File: config.mk
export PLATFORM = ihp-sg13g2
export DESIGN_NAME = seq_stage_controller
export DESIGN_NICKNAME = d
export VERILOG_FILES = /design/src/rtl/seq_stage_controller.sv
export SDC_FILE = /design/constraint.sdc
export NUM_CORES = 1
export LEC_CHECK = 0
export ABC_AREA = 1
export BUFFER_PORTS_ARGS = -buffer_cell sg13g2_buf_4
export CELL_PAD_IN_SITES_DETAIL_PLACEMENT = 1
export CELL_PAD_IN_SITES_GLOBAL_PLACEMENT = 1
export CORE_MARGIN = 20
export CORE_UTILIZATION = 38
export CTS_CLUSTER_SIZE = 7
export DETAILED_ROUTE_END_ITERATION = 16
export PLACE_DENSITY_LB_ADDON = 0.05
export SETUP_SLACK_MARGIN = 0.05
export SYNTH_ARGS = -nofsm -noshare
export SYNTH_HDL_FRONTEND = slang
export SYNTH_SLANG_ARGS = --single-unit
File: constraint.sdc
create_clock -name clk -period 1.2 [get_ports clk]
set_input_delay 0.18 -clock clk [delete_from_list [all_inputs] [get_ports clk]]
set_output_delay 0.18 -clock clk [all_outputs]
set_load 0.02 [all_outputs]
File: src/rtl/seq_stage_controller.sv
// seq_stage_controller: multi-cycle stage sequencer for the Y86-64 sequential
// datapath. Walks each instruction through FETCH/DECODE/EXEC/MEM/WB with
// one-cycle stage strobes. It waits on the data-memory handshake with a
// timeout, traps halt, invalid-instruction and address faults, and counts
// retired instructions.
module seq_stage_controller #(
    parameter int MEM_TIMEOUT = 15,
    parameter int CNT_W       = 32
) (
    input  logic             clk,
    input  logic             rst_n,
    input  logic             run_i,
    input  logic [3:0]       icode_i,
    input  logic             instr_valid_i,
    input  logic             imem_error_i,
    input  logic             mem_ready_i,
    input  logic             dmem_error_i,
    output logic             fetch_en_o,
    output logic             decode_en_o,
    output logic             exec_en_o,
    output logic             mem_en_o,
    output logic             wb_en_o,
    output logic             pc_en_o,
    output logic [3:0]       cur_icode_o,
    output logic [2:0]       state_o,
    output logic [2:0]       stat_o,
    output logic             busy_o,
    output logic [CNT_W-1:0] instr_count_o
);

    typedef enum logic [2:0] {
        S_IDLE   = 3'd0,
        S_FETCH  = 3'd1,
        S_DECODE = 3'd2,
        S_EXEC   = 3'd3,
        S_MEM    = 3'd4,
        S_WB     = 3'd5,
        S_HALTED = 3'd6
    } state_t;

    localparam logic [2:0] STAT_AOK = 3'd1;
    localparam logic [2:0] STAT_HLT = 3'd2;
    localparam logic [2:0] STAT_ADR = 3'd3;
    localparam logic [2:0] STAT_INS = 3'd4;

    localparam int              WAIT_W = $clog2(MEM_TIMEOUT + 1);
    localparam logic [WAIT_W-1:0] WAIT_LIM = WAIT_W'(MEM_TIMEOUT);

    state_t            state_q, state_d;
    logic [2:0]        stat_q, stat_d;
    logic [3:0]        cur_icode_q, cur_icode_d;
    logic [CNT_W-1:0]  cnt_q, cnt_d;
    logic [WAIT_W-1:0] wait_q, wait_d;
    logic              is_mem;

    // Instructions that actually touch data memory and must handshake in MEM
    always_comb begin
        is_mem = 1'b0;
        case (cur_icode_q)
            4'd4, 4'd5, 4'd8, 4'd9, 4'd10, 4'd11: is_mem = 1'b1;
            default:                              is_mem = 1'b0;
        endcase
    end

    // State register: all sequencer state, cleared immediately on reset
    always_ff @(posedge clk or negedge rst_n) begin
        if (!rst_n) begin
            state_q     <= S_IDLE;
            stat_q      <= STAT_AOK;
            cur_icode_q <= 4'd0;
            cnt_q       <= '0;
            wait_q      <= '0;
        end else begin
            state_q     <= state_d;
            stat_q      <= stat_d;
            cur_icode_q <= cur_icode_d;
            cnt_q       <= cnt_d;
            wait_q      <= wait_d;
        end
    end

    // Next-state logic: stage sequencing, fault trapping, memory wait/timeout
    always_comb begin
        state_d     = state_q;
        stat_d      = stat_q;
        cur_icode_d = cur_icode_q;
        cnt_d       = cnt_q;
        wait_d      = wait_q;
        case (state_q)
            S_IDLE: begin
                if (run_i) state_d = S_FETCH;
            end
            S_FETCH: begin
                cur_icode_d = icode_i;
                // imem_error outranks an invalid encoding; halt still retires
                if (imem_error_i) begin
                    state_d = S_HALTED;
                    stat_d  = STAT_ADR;
                end else if (!instr_valid_i) begin
                    state_d = S_HALTED;
                    stat_d  = STAT_INS;
                end else if (icode_i == 4'd0) begin
                    state_d = S_HALTED;
                    stat_d  = STAT_HLT;
                    cnt_d   = cnt_q + CNT_W'(1);
                end else begin
                    state_d = S_DECODE;
                end
            end
            S_DECODE: state_d = S_EXEC;
            S_EXEC: begin
                state_d = S_MEM;
                wait_d  = WAIT_W'(1);
            end
            S_MEM: begin
                if (!is_mem) begin
                    state_d = S_WB;
                    wait_d  = '0;
                end else if (mem_ready_i) begin
                    // ready in the final allowed cycle still counts
                    wait_d  = '0;
                    state_d = dmem_error_i ? S_HALTED : S_WB;
                    if (dmem_error_i) stat_d = STAT_ADR;
                end else if (wait_q == WAIT_LIM) begin
                    wait_d  = '0;
                    state_d = S_HALTED;
                    stat_d  = STAT_ADR;
                end else begin
                    wait_d = wait_q + WAIT_W'(1);
                end
            end
            S_WB: begin
                cnt_d   = cnt_q + CNT_W'(1);
                state_d = run_i ? S_FETCH : S_IDLE;
            end
            S_HALTED: state_d = S_HALTED;
            default:  state_d = S_IDLE;
        endcase
    end

    // Moore outputs decoded from the registered state
    always_comb begin
        fetch_en_o    = (state_q == S_FETCH);
        decode_en_o   = (state_q == S_DECODE);
        exec_en_o     = (state_q == S_EXEC);
        mem_en_o      = (state_q == S_MEM) && is_mem;
        wb_en_o       = (state_q == S_WB);
        pc_en_o       = (state_q == S_WB);
        busy_o        = (state_q != S_IDLE) && (state_q != S_HALTED);
        state_o       = state_q;
        stat_o        = stat_q;
        cur_icode_o   = cur_icode_q;
        instr_count_o = cnt_q;
    end

endmodule

==> results of run 1 <==
## report_power, final
group	total [mW]	switching (mW)	internal, mW
logic	1.68	0.861	0.821
registers	2.59	0.139	2.45
clock network	0.680	0.353	0.327
total	4.95	1.35	3.60
## synthesized netlist by cell type, drive strengths merged
cell type	n	share of area [%]
inv	28	4.1
a21oi	13	2.9
nor2	28	5.7
nand2	39	7.7
nor3	8	2.5
a22oi	2	0.54
xor2	8	2.9
buf	2	0.36
nand3	15	3.4
o21ai	9	2.0
nor2b	9	2.0
a221oi	1	0.36
nand2b	2	0.45
nand3b	1	0.32
and3	1	0.32
nor4	1	0.27
dfrbpq	46	56
xnor2	17	6.1
nand4	5	1.4
and2	2	0.45
## cell families (layout without fill, tap and decap cells)
kind of cell    count (synthesis)  count (layout)  share of synthesized area, %
simple gates                  111             111                          24.5
buf+inv                        30             201                          4.47
xor+xnor                       25              25                          9.04
flops                          46              46                          56.1
compound gates                 25              25                          5.87
## metrics by stage
| stage | worst slack (ps) | std cells | power (mW) |
|---|---|---|---|
| after floorplan | 43.9 | 237 | 3.25 |
| after global placement | -16.0 | 364 | 3.96 |
| after detailed placement | -117 | 364 | 4.00 |
| after CTS | -5.54 | 387 | 4.73 |
| after global routing | -105 | 408 | 5.22 |
| final | -5.36 | 408 | 4.95 |
## routing by layer
layer / wire length, um / vias to the layer above / part of all wire [%]
Metal1: - / 1143 / -
Metal2: 5330 / 878 / 58
Metal3: 3800 / 6 / 41
Metal4: 15 / 0 / 0.16
Metal5: 0 / - / 0
## final timing paths
| check | to | depth (start not counted) | start | slack [ps] |
|---|---|---|---|---|
| max | instr_count_o[29] | 10 | instr_count_o[0] | -5 |
| min | stat_o[2] | 2 | instr_valid_i | 100 |
| max reg2reg | instr_count_o[29] | 10 | instr_count_o[0] | -5 |
| min reg2reg | instr_count_o[25] | 1 | instr_count_o[25] | 290 |
| max in group asynchronous | instr_count_o[29] | 3 | rst_n | 700 |
| min in group asynchronous | stat_o[0] | 1 | rst_n | 150 |
## state kept, by name, summed over array words and instances (netlist names)
register,cells
instr_count_o,32
cur_icode_o,4
wait_q,4
stat_o,3
state_o,3
## layout by cell type (no fill, tap or decap), types with 5 or more instances in the layout
master,instances
sg13g2_inv_2,7
sg13g2_buf_1,88
sg13g2_nor2_2,16
sg13g2_nor2b_1,8
sg13g2_buf_2,11
sg13g2_nand4_1,5
sg13g2_nor2_1,12
sg13g2_dfrbpq_2,19
sg13g2_nand2_1,17
sg13g2_nand3_1,15
sg13g2_inv_1,22
sg13g2_buf_8,6
sg13g2_dfrbpq_1,27
sg13g2_xnor2_1,17
sg13g2_a21oi_1,10
sg13g2_buf_4,66
sg13g2_xor2_1,8
sg13g2_nand2_2,22
sg13g2_o21ai_1,9
## layout make-up
type                            instances  area, sq um  area share [%]
Clock inverter                          2         10.9           0.182
Multi-Input combinational cell        161         1690            28.2
Timing Repair Buffer                  157         1670            27.9
Clock buffer                           14          167            2.78
Inverter                               28          171            2.84
Sequential cell                        46         2290            38.2
## what timing repair did
item | CTS | global route
setup endpoints to repair | 18 | 33
pin swaps | 9 | 19
gates resized for setup | 12 | 38
hold buffers | 0 | 0
endpoints found under the hold margin | 0 | 0
setup buffers | 8 | 22
==> results.txt, run 1 <==
After the first detailed-routing iteration, the DRC count stood at 87. On the worst path, the slowest cell contributes a delay of 200 ps. The worst setup path is launched from a flop. In the global route stage, Metal4 resource usage came out at 0%. TritonCTS built the clock tree.

For this run, the share of the core covered by cells in the final layout is 59.7%. For this run, global-route usage on Metal3 was measured as 9.65%. VDD sags by at most 0.00971 V.

The logs give -5.36 ps for the setup TNS and 0 for the total grt overflow. From left edge to right edge, the die measures 143 um. In this run the cell area measured after placement is 5400 sq um. The tools report the worst relative slew slack as 91.7%.

The signal on the critical path passes through nand2_2, nor2_2, nand2_2, nor2_2, nand3_1, buf_4, nor3_2, buf_1, a21oi_1, nor2b_1. The largest net degree at the start of global routing is 9, and the post-synthesis net count is 248. The cell chosen for the clock root was sg13g2_buf_4.

The cell area after layout was 6000 sq um. The Yosys warning count was 1. The logs give 7.20 mm for the total half-perimeter wirelength after legalization and detailed placement and 253 nW for the leakage power. In the routed design, unresolved DRC markers number 0. The routed wirelength normalized by instance count is 22.4 um, and the global routing usage summed across all routing layers is 6.26%. The count of state elements after synthesis is 46. Proportion of layout cells with a drive suffix above 1: 38.2%.

From synthesis to final layout, the design area changed by 49.3%. The flow inserted 0 tap cells. The synthesized netlist contains 25 unique library cells. The final max-slew violation count was 0. Summing every instance area after synthesis gives 4020 sq um.

The total of buffers placed on input and output ports is 59, and the final worst slack is -5.36 ps. Hold timing on the final database bottoms out at a slack of 97.4 ps. The run gives 2.65 ps as the worst clock skew.

Worst hold path class: input pin to flop. Static timing analysis puts the maximum clock frequency at 830 MHz. Clock-pin slew was measured on the worst setup and hold paths at 50 ps. The layer flagged by global routing as most heavily used is Metal2.

The final layout contains routed wiring with a total length of 9.15 mm. Along the worst path, the maximum fanout reaches 4. The initial utilization of the core area, before any placement, comes to 40.0%. Together, buffers and inverters on the worst path number 2. Fill cells in the final layout number 688. The data required time at the worst endpoint is 1310 ps. For the finished layout, the period the worst path requires is 1210 ps. Once detail routing completed, the nets flagged for antenna violations numbered 0. The critical path is of the flop to flop type.

The mean number of vias per cell is 4.97. Maximum number of buffers from clock root to sink: 2. The run finished, with violations left. Power spread over the standard cell area amounts to 826 nW/um^2. A synthesized cell averages 16.9 sq um.

The total of endpoints with negative setup slack in the final report was 1. On the critical path the largest part of the delay comes from simple AND/OR/NAND/NOR gates. Counting every sink on the clock net gives 46. The antenna cell count came out at 0.

The logs give 0.504 for the global placer's final weighted congestion and 16.2% for the Metal2 layer usage reported by global route. The hold violation count in the final report is 0, and the number of CTS-inserted buffers is 9. The slowest cell on the critical path was sg13g2_dfrbpq_2.

The total number of H-tree levels is 3. The routed via count is 2,027, and the slew at the pin closest to its max-slew limit is 207 ps. The checks that failed: setup timing.

Max-cap violations in this run came to 0. The worst path uses 100% of the clock period. The first global-routing pass estimated 13.9 mm of wire. The clock reaches the later pin of the worst-skew pair after 230 ps. STA puts the critical path data arrival time at 1310 ps. The cell row count is 26, and the number of top-level pins is 60. The number of antenna violations at the first check in global routing was 0; the floorplan die height was 143 um. Kind of end point of the critical path: a flop. The tools report the first-pass iteration count of the detailed router as 4.

The full die area is 20,400 sq um. Setup repair after global routing could not meet its margin everywhere. In the final design database the tool counted 414 nets.

The via count of the first global-routing pass is 2,183. Sequential elements use 56.1% of the synthesized area. The number of instances in the synthesized netlist is 237. The logs give 0 for the max-fanout violation count and 10,000 sq um for the standard cell core area.
No activity file was read; power rests on OpenSTA's default activity.
==> run 2: changes to the inputs <==
--- a/config.mk
+++ b/config.mk
@@ -5,12 +5,11 @@
 export SDC_FILE = /design/constraint.sdc
 export NUM_CORES = 1
 export LEC_CHECK = 0
-export ABC_AREA = 1
 export BUFFER_PORTS_ARGS = -buffer_cell sg13g2_buf_4
 export CELL_PAD_IN_SITES_DETAIL_PLACEMENT = 1
 export CELL_PAD_IN_SITES_GLOBAL_PLACEMENT = 1
 export CORE_MARGIN = 20
-export CORE_UTILIZATION = 38
+export CORE_UTILIZATION = 39
 export CTS_CLUSTER_SIZE = 7
 export DETAILED_ROUTE_END_ITERATION = 16
 export PLACE_DENSITY_LB_ADDON = 0.05
==> run 2 against run 1 <==
  * The flow now finishes without violations
  * Sequential power down 21%
  * Clock power is 0.6% higher
  * Clock skew increased by 1.1 ps
  * Core utilization is 3.0 points lower
  * First-iteration DRC count up 30%
  * Design area decreased by 5.4%
  * Combinational power decreased by 95%
  * Die area fell by 0.93%
  * Synthesized area up 1.3%
  * Critical path depth decreased by 4
  * Sequential share of layout area increased by 2.1 points
  * Non-clock buffer count fell by 40
  * Critical endpoint is now instr_count_o[30]
  * Highest routed layer unchanged
==> results.txt, run 2 <==
The clock period minus final worst setup slack was 1140 ps. The flow ran to the end, and the final reports show no timing, DRC or antenna violations. The slew at the pin closest to its max-slew limit was 220 ps. The commonest cells after synthesis are 46 x sg13g2_dfrbpq_1, 25 x sg13g2_xnor2_1, 20 x sg13g2_nand3_1. The clock network accounts for 24.3% of the total power. The mean number of vias per cell came out at 5.49. The placement-stage worst setup slack came out at -79.8 ps. When the netlist entered floorplanning its net count stood at 224. The post-synthesis share of cell area spent on and, or, nand and nor gates is 22.0%, and the count of state elements after synthesis is 46. Walking the worst path, the cells encountered are and3_1, nand3_1, or4_1, buf_8, nor4_2, xor2_1. The worst setup path is launched from a flop. The global routing usage summed across all routing layers is 5.82%.

The tools report the number of buffers inserted for hold repair after clock tree synthesis as 0. The worst setup path is captured at a flop. The via count of the first global-routing pass is 2,028. The post-route netlist has 35.6% of its cells at a drive strength greater than 1. The slowest stage of the critical path belongs to the cell sg13g2_or4_1.

Cell chosen for the clock root: sg13g2_buf_4. After floorplanning, the core was divided into 26 placement rows. In this run the number of H-tree levels came out at 3. The largest net degree at the start of global routing was 9. The area growth from synthesis to layout was 39.4%; the global placer's final weighted congestion was 0.525. Summing internal, switching and leakage power gives 2.81 mW. Yosys attributes the largest share of cell area to sg13g2_dfrbpq_1 55%, sg13g2_xnor2_1 8.9%, sg13g2_nand3_1 4.5%. In this run switching power makes up 14.3% of total power. The internal portion of the total power is 2.41 mW.

The run gives 60 as the number of top-level pins. The later pin in the worst-skew pair is clocked with a latency of 230 ps. The most used flip-flop cell after synthesis is sg13g2_dfrbpq_1. The final max-slew violation count was 0; the final worst slack was 57.0 ps.

The run gives 0.00888 V as the maximum resistive drop on vdd. Measured along the x axis, the die boundary spans 142 um. The most numerous cell in the Yosys netlist was sg13g2_dfrbpq_1.

Counting tap cells, the placed design contains a total of 310 instances. The kind of critical path is flop to flop. Summing the areas of all compound-gate instances in the mapped netlist gives 4.95% of the synthesized area. On the final layout, the worst clock skew is 3.73 ps.

The portion of synthesized area spent on multiplexers is 2.23%. The die covers 20,200 sq um. Buffers inserted during clock tree synthesis total 9. The total half-perimeter wirelength after legalization and detailed placement was 6.71 mm; the cell area power density was 495 nW/um^2. The area share of the largest cell type after synthesis is 55.4%, and the hold violation count in the final report is 0. At the end of the flow, the number of nets in the layout was 346. Worst-case reg-to-reg path depth: 6.

The DRC violation count after routing came out at 0. The top cell types in the final layout, fill and taps aside, are 71 x sg13g2_buf_4, 51 x sg13g2_buf_1, 31 x sg13g2_dfrbpq_1. Summing the areas of all xor and xnor instances in the mapped netlist gives 11.4% of the synthesized area. Once detail routing completed, the nets flagged for antenna violations numbered 0. The first detailed-routing pass ran for 4 iterations.

The clock sink count was 46; the total of buffers placed on input and output ports was 59. After synthesis, the largest family of logic cells by area is simple AND/OR/NAND/NOR gates. The run gives 213 as the number of instances in the synthesized netlist.

The logs give 276 nW for the leakage power and 0.401 mW for the switching power. After global routing the overflow that remains totals 0. Summed over all layers, the routed wires come to 8.41 mm. The tools report the antenna cell count as 0.

The number of maximum-capacitance violations is 0, and the routed wirelength normalized by instance count is 24.7 um. The portion of total power attributed to sequential cells is 72.9%, and the clock slew seen by the registers of the worst setup and hold paths is 50 ps. Along the worst hold path, the cell count comes to 2. The run gives 113 as the DRC marker count from the first detailed-route iteration. The top cell type by total area after synthesis was sg13g2_dfrbpq_1. The total of endpoints with negative setup slack in the final report is 0. The layout has 658 filler cells. The cell area after layout is 5670 sq um, and the number of buffers and inverters on the critical path is 1. Data on the critical path is required at its endpoint by 1300 ps. Summing over every cut layer, the via total after detailed routing is 1,867. The min-delay analysis places its worst path in the category input pin to flop. The critical path crosses 6 cells after its start point. The worst relative slew slack is 91.2%, and the Yosys warning count is 1. TritonCTS built the clock tree. The starting density of the core came out at 40.7%.

For the worst setup path, the data arrival time is 1250 ps. The logs give 0 for the max-fanout violation count and 10,000 sq um for the standard cell core area. The clock passes through at most 2 buffers. The flow inserted 0 tap cells. The run gives 0 as the number of antenna violations at the first check in global routing. After synthesis the cells add up to 4070 sq um. Number of distinct library cells after synthesis: 31.

Static timing analysis puts the maximum clock frequency at 875 MHz. In this run the mean area of a mapped cell was 19.1 sq um. Setup repair after global routing could not meet its margin everywhere. The finished layout holds 340 standard cells, fillers aside. After detailed placement, the total cell area comes to 5230 sq um. The most common cell after layout, fill and taps aside is sg13g2_buf_4.

The register with the most flip-flops in the layout has 32 of them. The critical path's top delay family was simple AND/OR/NAND/NOR gates. The first global-routing pass estimated 13.2 mm of wire.

The final period utilization was 95.3%; the biggest fanout along the worst timing path was 8. In this run the vertical extent of the chip is 142 um. The proportion of power drawn by combinational gates was 2.8%; the largest stage delay on the critical path was 210 ps. Summing the sequential cell areas from Yosys gives 55.4% of the chip area.
run 2: final cells by class:
cell class	count	area (sq um)	area share, %
flip-flops and latches	46	2280	40.2
multi-input cells	149	1740	30.7
repair buffers	117	1390	24.5
clock buffers	14	167	2.94
inverters	12	81.6	1.44
clock inverters	2	10.9	0.192
run 2: worst paths after layout:
check	startpoint	endpoint	slack, ps
worst max-delay path	instr_count_o[8]	instr_count_o[30]	60
max in group asynchronous	rst_n	instr_count_o[25]	650
worst max register to register	instr_count_o[8]	instr_count_o[30]	60
worst min register to register	instr_count_o[31]	instr_count_o[31]	280
min in group asynchronous	rst_n	wait_q[0]	170
worst min-delay path	icode_i[0]	cur_icode_o[0]	150
run 2: cell families after synthesis:
| kind of cell | after synthesis |
|---|---|
| AOI/OAI and AO/OA | 20 |
| muxes | 5 |
| buffers and inverters | 18 |
| xor gates and xnor gates | 32 |
| and+or+nand+nor | 92 |
| DFF | 46 |
run 2: metrics by stage:
stage	hold slack [ps]	TNS (ps)	utilization, %
floorplan	277	0	-
global placement	274	-696	52.3
detailed placement	277	-947	52.3
CTS	139	0	54.8
global route	132	-37.1	56.7
finish	148	0	56.7
run 2: power groups by stage:
stage / Clock [mW] / Combinational [mW] / Sequential [mW]
after detailed placement: 0 / 0.0793 / 2.08
after global routing: 0.758 / 0.0851 / 2.04
after global placement: 0 / 0.0786 / 2.08
after floorplan: 0 / 0.0111 / 2.08
final: 0.684 / 0.0784 / 2.05
after CTS: 0.699 / 0.0798 / 2.05
run 2: timing repair:
item                       CTS  global route
cloned                       0             0
resized for setup           10            21
pin swaps                    3            13
setup buffers                5             9
setup endpoints to repair   19            30
run 2: worst reg2reg max path, stage by stage (launching register included):
cell	delay, ps
sg13g2_dfrbpq_2	190
sg13g2_and3_1	130
sg13g2_nand3_1	140
sg13g2_or4_1	210
sg13g2_buf_8	100
sg13g2_nor4_2	140
sg13g2_xor2_1	120
run 2: routing by layer:
| layer | share of wire [%] | routed length [um] | track usage (%) | vias up |
|---|---|---|---|---|
| Metal1 | - | - | - | 1027 |
| Metal2 | 57 | 4810 | 15.6 | 826 |
| Metal3 | 42 | 3520 | 8.61 | 14 |
| Metal4 | 1.0 | 85 | 0 | 0 |
| Metal5 | 0 | 0 | 0 | - |
